===== src/rtl/sb_decoder.sv =====
// System-bus address decoder: selects one of N_SLAVES regions from addr[31:24],
// returns 1-cycle-late slave read data, and flags and counts unmapped accesses.
//
// state | meaning
// IDLE  | accepting requests; writes complete in the cycle they are accepted
// RESP  | read response cycle; rvalid high, any new request is stalled
module sb_decoder #(
  parameter int N_SLAVES = 8,
  parameter int ERR_W    = 8
) (
  input  logic                  clk_i,
  input  logic                  rst_ni,
  input  logic                  core_req_i,
  input  logic                  core_we_i,
  input  logic [31:0]           core_addr_i,
  input  logic [31:0]           core_wdata_i,
  output logic                  core_stall_o,
  output logic                  core_rvalid_o,
  output logic [31:0]           core_rdata_o,
  output logic                  core_err_o,
  output logic [ERR_W-1:0]      err_cnt_o,
  output logic [N_SLAVES-1:0]   slv_req_o,
  output logic                  slv_we_o,
  output logic [31:0]           slv_addr_o,
  output logic [31:0]           slv_wdata_o,
  input  logic [32*N_SLAVES-1:0] slv_rdata_i
);

  localparam int SEL_W = (N_SLAVES > 1) ? $clog2(N_SLAVES) : 1;

  localparam logic [0:0] ST_IDLE = 1'b0;
  localparam logic [0:0] ST_RESP = 1'b1;

  logic [0:0]       state_q, state_d;
  logic [SEL_W-1:0] sel_q, sel_d;
  logic             map_q, map_d;
  logic             wr_err_q, wr_err_d;
  logic [ERR_W-1:0] err_cnt_q, err_cnt_d;

  logic [7:0]  idx;
  logic        mapped;
  logic        in_resp;
  logic        accept;
  logic [31:0] rdata_mux;

  assign idx     = core_addr_i[31:24];
  assign mapped  = ({24'd0, idx} < 32'(N_SLAVES));
  assign in_resp = (state_q == ST_RESP);

  // rst_ni gates acceptance so nothing reaches the slaves while reset is held.
  assign core_stall_o = in_resp & core_req_i;
  assign accept       = core_req_i & ~core_stall_o & rst_ni;

  assign slv_we_o    = core_we_i;
  assign slv_addr_o  = {8'h00, core_addr_i[23:0]};
  assign slv_wdata_o = core_wdata_i;

  always_comb begin
    slv_req_o = '0;
    for (int k = 0; k < N_SLAVES; k++) begin
      if (accept && mapped && (idx == 8'(k))) begin
        slv_req_o[k] = 1'b1;
      end
    end
  end

  always_comb begin
    rdata_mux = '0;
    for (int k = 0; k < N_SLAVES; k++) begin
      if (sel_q == SEL_W'(k)) begin
        rdata_mux = slv_rdata_i[32*k +: 32];
      end
    end
  end

  assign core_rvalid_o = in_resp;
  assign core_rdata_o  = (in_resp && map_q) ? rdata_mux : '0;
  assign core_err_o    = (in_resp && !map_q) || wr_err_q;
  assign err_cnt_o     = err_cnt_q;

  // RESP never accepts (stall covers any request), so it always falls back to IDLE.
  always_comb begin
    state_d   = ST_IDLE;
    sel_d     = sel_q;
    map_d     = map_q;
    wr_err_d  = 1'b0;
    err_cnt_d = err_cnt_q;
    if (!in_resp && accept && !core_we_i) begin
      state_d = ST_RESP;
      sel_d   = mapped ? idx[SEL_W-1:0] : '0;
      map_d   = mapped;
    end
    if (accept && core_we_i && !mapped) begin
      wr_err_d = 1'b1;
    end
    if (accept && !mapped && (err_cnt_q != '1)) begin
      err_cnt_d = err_cnt_q + ERR_W'(1);
    end
  end

  always_ff @(posedge clk_i or negedge rst_ni) begin
    if (!rst_ni) begin
      state_q   <= ST_IDLE;
      sel_q     <= '0;
      map_q     <= 1'b0;
      wr_err_q  <= 1'b0;
      err_cnt_q <= '0;
    end else begin
      state_q   <= state_d;
      sel_q     <= sel_d;
      map_q     <= map_d;
      wr_err_q  <= wr_err_d;
      err_cnt_q <= err_cnt_d;
    end
  end

endmodule


===== config.mk =====
export PLATFORM = ihp-sg13g2
export DESIGN_NAME = sb_decoder
export DESIGN_NICKNAME = d
export VERILOG_FILES = /design/src/rtl/sb_decoder.sv
export SDC_FILE = /design/constraint.sdc
export NUM_CORES = 1
export LEC_CHECK = 0
export ABC_AREA = 0
export BUFFER_PORTS_ARGS = -buffer_cell sg13g2_buf_2
export CORE_MARGIN = 22
export CORE_UTILIZATION = 35
export CTS_BUF_LIST = sg13g2_buf_8
export CTS_CLUSTER_DIAMETER = 40
export DETAILED_ROUTE_END_ITERATION = 8
export MAX_ROUTING_LAYER = Metal4
export PLACE_DENSITY = 0.81
export SLEW_MARGIN = 20
export SYNTH_ARGS = -nofsm -noshare
export SYNTH_HDL_FRONTEND = slang
export SYNTH_SLANG_ARGS = --single-unit
export TNS_END_PERCENT = 10

===== constraint.sdc =====
create_clock -name clk_i -period 3.2 [get_ports clk_i]
set_clock_uncertainty 0.1 [all_clocks]
set_input_delay 0.32 -clock clk_i [delete_from_list [all_inputs] [get_ports clk_i]]
set_output_delay 0.32 -clock clk_i [all_outputs]
set_load 0.02 [all_outputs]

==> results.tsv, run 1 <==
metric	value	unit
status	finished clean	
# diodes	0	
I/O Buffers	319	
Worst Setup Start Kind	flop	
Setup Buffers After CTS	0	
Clock transition at path regs	30	ps
Max Transition Viols Final	0	
die area	0.0287	mm2
library cells used by synthesis	32	
slew of the pin with the lowest slew margin	371	ps
RePlAce Congestion	0.855	
Tap Count	0	
core area	0.0156	mm2
number of synthesized register bits	14	
commonest non-fill, non-tap cells in the layout	319 x buf_2, 46 x buf_1, 38 x mux2_1, 37 x a21oi_1, 36 x a22oi_1	
Non-Filler Instances	680	
Fillers	936	
minimum clock period	2220	ps
Hold-fix buffers, CTS	0	
nets@finish	1006	
TritonRoute pass-1 iters	5	
global-route wire length before repair	36100	um
worst-path fanout max	8	
TNS Setup	0	ps
routed wire length per instance	38.3	um
multi-input combinational cell area	0.00389	mm2
Max IR drop VDD	2.78	mV
Metal3 routed WL	11500	um
f_max	450	MHz
Seq. cell area	686	um2
DRC	0	
Data arrival, critical path	1800	ps
share of layout cells above drive strength 1	48.7	%
I/O pin count	440	
vias in the first global route	4482	
worst skew pair latency	130	ps
1st-iter DRT viols	240	
overall routing resource usage	15.9	%
DRT Metal2 WL	13000	um
initial core utilization	35.2	%
final hold violations	0	
die width	169	um
max-fanout violation count	0	
hold crit path type	flop to flop	
commonest non-fill, non-tap cell in the layout	buf_2	
crit path capture type	output port	
final worst path period share	69.5	%
Clock Path Buffers	2	
Syn Area/Cell	13.6	um2
die height	169	um
WP data required	2780	ps
Mapped Area	0.00551	mm2
dpl cells	677	
Post-DP HPWL	23400	um
CTS tree	built	
Pleak	532	nW
# resized after CTS	0	
post-synthesis sequential area ratio	12.5	%
Final Setup Violations	0	
pwr/cell area	91.7	mW/mm2
Slew headroom	85.2	%
RSZ-0062 raised after global routing	false	
overflow left after global routing	0	
Worst Setup Path Type	flop to output port	
Syn Inst Count	405	
row count	33	
post-detailed-route count of antenna-violating nets	0	
total CTS buffers	3	
prevailing post-synth register cell	dfrbpq_1	
Area Overhead vs Synth	44.6	%
largest net degree at the start of global routing	9	
number of clock sinks	14	
Routed WL	26100	um
root cell of the clock tree	buf_8	
CTS H-tree depth	1	
via-per-instance ratio	6.35	
number of antenna violations at the first check in global routing	0	
Yosys warning count	1	
total power	730	uW
Max Cap Viol	0	
Vias	4319	
WL Metal4	1640	um
[registers in the layout, indices dropped and copies added (netlist names)]
name / cells
wr_err_q: 1
sel_q: 3
core_rvalid_o: 1
err_cnt_o: 8
map_q: 1
[metal layers]
metal / vias up / part of all wire [%] / GRT usage (%)
Metal1: 2031 / - / -
Metal4: 0 / 6.3 / 1.06
Metal5: - / 0 / -
Metal3: 254 / 44 / 17.4
Metal2: 2034 / 50 / 28.7
[worst max-delay path, stage by stage (launching register included)]
cell      delay [ps]
dfrbpq_1         200
buf_1            190
buf_1            250
buf_1            200
buf_1            290
mux4_1           300
nand2_1           40
a21oi_1           70
buf_2            120
[cell families after synthesis]
group | share of synthesized area [%]
buf+inv | 16.8
compound gates | 23.2
other cells | 0.132
simple gates | 17.1
flops | 12.5
mux | 29.8
xor+xnor | 0.527
[synthesized netlist by cell type, drive strengths merged, types with 5 or more instances]
| cell | number | area (um2) |
|---|---|---|
| nor3 | 5 | 45.4 |
| nand2b | 10 | 90.7 |
| o21ai | 8 | 72.6 |
| buf | 100 | 893 |
| mux2 | 38 | 689 |
| and3 | 9 | 114 |
| and2 | 9 | 81.6 |
| a21oi | 38 | 350 |
| a21o | 17 | 216 |
| a22oi | 36 | 391 |
| dfrbpq | 14 | 686 |
| mux4 | 25 | 953 |
| nand3 | 8 | 72.6 |
| nor2 | 14 | 112 |
| nor2b | 7 | 74.4 |
| a221oi | 17 | 247 |
| inv | 6 | 34.5 |
| nand2 | 31 | 225 |
[power breakdown]
part           total [mW]  switching, mW  internal, mW
registers           0.310         0.0267         0.284
logic               0.311          0.131         0.179
clock network       0.109         0.0397        0.0692
[per-stage QoR]
stage / area (um2) / setup slack, ps / util, % / hold WS [ps]
2_1_floorplan: 5560 / 1700 / - / 189
3_3_place_gp: 7890 / 1210 / 50.5 / 204
3_5_place_dp: 7890 / 1140 / 50.5 / 215
4_1_cts: 7970 / 992 / 51.0 / 227
5_1_grt: 7970 / 876 / 51.0 / 240
6_report: 7970 / 976 / 51.0 / 224
[worst paths after layout]
check / depth (start not counted) / start / endpoint / slack (ps)
hold reg to reg: 2 / map_q / map_q / 220
hold / removal: 2 / map_q / map_q / 220
min in group asynchronous: 1 / rst_ni / wr_err_q / 350
setup / recovery: 8 / sel_q[1] / core_rdata_o[13] / 980
setup reg to reg: 5 / sel_q[1] / sel_q[1] / 1960
max in group asynchronous: 2 / rst_ni / err_cnt_o[0] / 2350
[cell type report]
cell class / count / share of cell area, %
Tie cell: 8 / 0.729
Multi-Input combinational cell: 284 / 48.8
Sequential cell: 14 / 8.61
Inverter: 6 / 0.433
Clock buffer: 3 / 0.888
Timing Repair Buffer: 365 / 40.5
(Power assumes the default switching activity.)
==> inputs of run 2 (changes only) <==
Clock period 3.2 ns to 2.09 ns, I/O delays scaled along.
==> results.tsv, run 2 (synthesized netlist as in run 1, its figures left out) <==
metric	value	unit	change
hold_sp	core_we_i		
Slew headroom	87.8	%	+2.5 points
die area	0.0287	mm2	unchanged
Post-DP HPWL	23600	um	+0.68%
f_max	566	MHz	
Worst Setup Start Kind	flop		
reg2reg end	err_cnt_o[3]		
max-fanout violation count	0		unchanged
CP max stage cell	dfrbpq_1		
Max Cap Viol	0		unchanged
nets@finish	1011		+0.50%
Setup Buffers After CTS	0		unchanged
placed cell areas	0.00796	mm2	+0.80%
worst-path fanout max	8		unchanged
die width	169	um	unchanged
CP dominant cell by count	buf_2		
Critical path buffers and inverters	4		-1
commonest non-fill, non-tap cells in the layout	325 x buf_2, 44 x buf_1, 38 x mux2_1, 37 x a21oi_1, 36 x a22oi_1		
slew of the pin with the lowest slew margin	307	ps	-63.8 ps
total power	1.12	mW	+53%
die height	169	um	unchanged
DRC	0		unchanged
commonest non-fill, non-tap cell in the layout	buf_2		
Critical R2R Launch	core_rvalid_o		
hold crit path type	input pin to flop		
Hold Path Depth	2		unchanged
TritonRoute pass-1 iters	5		unchanged
vias in the first global route	4471		-0.25%
crit-path cells	buf_8 > buf_1 > buf_2 > mux2_1 > a22oi_1 > a21oi_1 > buf_2		
Routed WL	26100	um	+0.26%
initial core utilization	35.2	%	unchanged
via-per-instance ratio	6.23		-2.0%
minimum clock period	1770	ps	
worst r2r path cells	5		unchanged
number of antenna violations at the first check in global routing	0		unchanged
overflow left after global routing	0		unchanged
largest net degree at the start of global routing	9		unchanged
core area	0.0156	mm2	unchanged
1st-iter DRT viols	254		+5.8%
final hold violations	0		unchanged
Max IR drop VDD	2.14	mV	-23%
Clock transition at path regs	30	ps	about the same
dpl cells	682		+0.74%
setup ws final	323	ps	-654 ps
WHS Endpoint	core_rvalid_o		
number of clock sinks	14		unchanged
max reg flops	8		unchanged
I/O pin count	440		unchanged
CTS tree	built		
CP delay by family, top	buffers and inverters		
status	finished clean		
Critical Path Max Stage Delay	250	ps	-50 ps
utilization after layout	51.4	%	+0.41 points
WP data required	1780	ps	-1000 ps
crit path capture type	output port		
share of layout cells above drive strength 1	49.3	%	+0.67 points
post-detailed-route count of antenna-violating nets	0		unchanged
Area Overhead vs Synth	45.8	%	
dpl ws	475	ps	-669 ps
Non-Filler Instances	685		+0.74%
Worst Setup Path Type	flop to output port		
Vias	4265		-1.3%
row count	33		unchanged
overall routing resource usage	16.1	%	+0.19 points
Hold-fix buffers, CTS	0		unchanged
# resized after CTS	0		unchanged
global-route wire length before repair	36400	um	+0.86%
pwr/cell area	140	mW/mm2	+52%
root cell of the clock tree	buf_8		
Final Setup Violations	0		unchanged
final hold slack	132	ps	-92.4 ps
Clock Path Buffers	2		unchanged
CTS H-tree depth	1		unchanged
TNS Setup	0	ps	unchanged
Data arrival, critical path	1460	ps	-340 ps
CP Depth	7		-1
total CTS buffers	3		unchanged
RSZ-0062 raised after global routing	false		
# diodes	0		unchanged
Tap Count	0		unchanged
Pleak	531	nW	-0.14%
Worst R2R Setup Slack	840	ps	-1120 ps
final worst path period share	84.6	%	
Max Transition Viols Final	0		unchanged
routed wire length per instance	38.1	um	-0.47%
Fillers	931		-0.53%
RePlAce Congestion	0.858		+0.39%
Design Area, Final	0.00803	mm2	+0.80%
I/O Buffers	319		unchanged
worst skew pair latency	130	ps	about the same
-- run 2: changes by cell type in the layout (fill, tap and decap cells not counted), sizes merged --
cell | before | now
buf | 368 | 373
-- run 2: worst max path at each step --
stage	startpoint	slack (ps)	end
after floorplan	core_addr_i[31]	820	slv_req_o[4]
after global placement	sel_q[0]	540	core_rdata_o[22]
after detailed placement	sel_q[2]	480	core_rdata_o[14]
after CTS	sel_q[2]	330	core_rdata_o[14]
after global routing	sel_q[1]	200	core_rdata_o[3]
final	sel_q[2]	320	core_rdata_o[14]
-- run 2: layer usage --
layer | wire length [um] | GRT usage (%) | share of wire [%] | vias to the layer above
Metal1 | - | - | - | 2037
Metal2 | 13000 | 29.0 | 50 | 1954
Metal3 | 11500 | 17.9 | 44 | 274
Metal4 | 1600 | 0.857 | 6.1 | 0
Metal5 | 0 | - | 0 | -
-- run 2: worst register-to-register path, delay by kind of cell, from the launching register on --
family	cells	stage delay, ps
and+or+nand+nor	2	380
DFF	1	210
buffers and inverters	1	170
muxes	1	170
AOI/OAI and AO/OA	1	100
-- run 2: layout make-up --
cell class	instances	area [um2]	share of cell area [%]
multi-input cells	284	3890	48.4
repair buffers	370	3290	41.0
flip-flops and latches	14	686	8.54
clock buffers	3	70.8	0.881
tie cells	8	58.1	0.723
inverters	6	34.5	0.429
-- run 2: where the power goes --
group / internal [mW] / switching, mW
Combinational: 0.276 / 0.202
Clock: 0.106 / 0.0583
Sequential: 0.434 / 0.0443
Total: 0.816 / 0.304
==> inputs of run 3 (changes only) <==
Clock period 2.09 ns to 1.85 ns, I/O delays scaled along.
==> results.tsv, run 3 (synthesized netlist as in run 1, its figures left out) <==
metric	value	unit	change
Fillers	929		-0.21%
Vias	4300		+0.82%
Slew headroom	89.7	%	+1.9 points
hold crit path type	input pin to flop		
Data arrival, critical path	1440	ps	-20 ps
Worst Setup Start Kind	flop		
share of layout cells above drive strength 1	48.9	%	-0.43 points
TritonRoute pass-1 iters	4		-1
global-route wire length before repair	36000	um	-1.1%
RSZ-0062 raised after global routing	false		
I/O pin count	440		unchanged
post-detailed-route count of antenna-violating nets	0		unchanged
reg2reg end	err_cnt_o[3]		
worst-path fanout max	8		unchanged
minimum clock period	1730	ps	
Critical R2R Launch	core_rvalid_o		
crit path capture type	output port		
Max IR drop VDD	4.64	mV	+120%
commonest non-fill, non-tap cell in the layout	buf_2		
Setup Buffers After CTS	0		unchanged
max reg flops	8		unchanged
1st-iter DRT viols	210		-17%
Pleak	528	nW	-0.49%
I/O Buffers	319		unchanged
TNS Setup	0	ps	unchanged
die height	169	um	unchanged
# diodes	0		unchanged
CTS H-tree depth	1		unchanged
initial core utilization	35.2	%	unchanged
Hold-fix buffers, CTS	0		unchanged
Worst Setup Path Type	flop to output port		
vias in the first global route	4474		+0.067%
die area	0.0287	mm2	unchanged
Worst R2R Setup Slack	630	ps	-210 ps
number of clock sinks	14		unchanged
commonest non-fill, non-tap cells in the layout	323 x buf_2, 49 x buf_1, 38 x mux2_1, 37 x a21oi_1, 36 x a22oi_1		
Routed WL	25800	um	-1.3%
Post-DP HPWL	23400	um	-0.89%
Clock Path Buffers	2		unchanged
slew of the pin with the lowest slew margin	259	ps	-48.2 ps
Final Setup Violations	0		unchanged
Clock transition at path regs	30	ps	about the same
nets@finish	1015		+0.40%
via-per-instance ratio	6.24		+0.24%
Switching Share	26.7	%	-0.43 points
placed cell areas	0.00799	mm2	+0.41%
WP data required	1560	ps	-220 ps
overflow left after global routing	0		unchanged
Gate power share	42.5	%	about the same
die width	169	um	unchanged
root cell of the clock tree	buf_8		
Sw Pwr	336	uW	+11%
Hold Path Depth	2		unchanged
routed wire length per instance	37.4	um	-1.9%
core area	0.0156	mm2	unchanged
# resized after CTS	0		unchanged
total CTS buffers	3		unchanged
number of antenna violations at the first check in global routing	0		unchanged
CTS tree	built		
final worst path period share	93.5	%	
worst skew pair latency	130	ps	about the same
pwr/cell area	156	mW/mm2	+12%
Max Cap Viol	0		unchanged
setup ws final	121	ps	-202 ps
dpl ws	255	ps	-220 ps
multi-input combinational cell area	0.00389	mm2	unchanged
max-fanout violation count	0		unchanged
worst r2r path cells	5		unchanged
final hold violations	0		unchanged
DRC	0		unchanged
overall routing resource usage	15.8	%	-0.25 points
largest net degree at the start of global routing	9		unchanged
Area Overhead vs Synth	46.3	%	
Design Area, Final	0.00806	mm2	+0.41%
Max Transition Viols Final	0		unchanged
Reg power frac	42.4	%	-0.3 points
WHS Endpoint	wr_err_q		
row count	33		unchanged
status	finished clean		
hold_sp	core_we_i		
Seq. cell area	686	um2	unchanged
Clk network pwr share	15.0	%	+0.3 points
Tap Count	0		unchanged
RePlAce Congestion	0.844		-1.6%
Int Pwr	922	uW	+13%
f_max	578	MHz	
[run 3: how the worst max path moves through the flow]
stage,cells after the start,slack (ps),startpoint,to
CTS,7,110,sel_q[2],core_rdata_o[21]
global placement,7,300,sel_q[0],core_rdata_o[21]
global route,7,10,sel_q[2],core_rdata_o[27]
floorplan,5,620,core_addr_i[31],slv_req_o[4]
finish,7,120,sel_q[0],core_rdata_o[21]
detailed placement,7,250,sel_q[0],core_rdata_o[21]
[run 3: power by group through the flow]
stage / clock [mW] / sequential [mW] / combinational (mW)
after floorplan: 0 / 0.560 / 0.290
after detailed placement: 0 / 0.539 / 0.532
after CTS: 0.191 / 0.535 / 0.534
after global placement: 0 / 0.535 / 0.517
final: 0.189 / 0.535 / 0.536
after global routing: 0.201 / 0.544 / 0.574
[run 3: final cells by class]
class                           count  area share, %
Tie cell                            8          0.720
Sequential cell                    14           8.51
Timing Repair Buffer              374           41.2
Clock buffer                        3          0.878
Multi-Input combinational cell    284           48.2
Inverter                            6          0.428
[run 3: metal layers]
layer / part of all wire, % / global-route usage, % / wire [um] / vias up
Metal3: 44 / 17.7 / 11400 / 244
Metal4: 5.8 / 1.14 / 1490 / 0
Metal1: - / - / - / 2051
Metal2: 50 / 28.1 / 12900 / 2005
Metal5: 0 / - / 0 / -
[run 3: critical path, stage by stage (launching register included)]
cell      delay (ps)
dfrbpq_1         250
buf_2            130
buf_1            230
buf_1            250
mux4_1           150
nand2_1           60
a21oi_1          110
buf_2            130
[run 3: metrics by stage]
step	util [%]	hold slack [ps]	instances	total power [mW]
global route	51.6	126	689	1.32
floorplan	-	172	412	0.850
global placement	51.1	203	686	1.05
finish	51.6	119	689	1.26
detailed placement	51.1	212	686	1.07
CTS	51.6	116	689	1.26
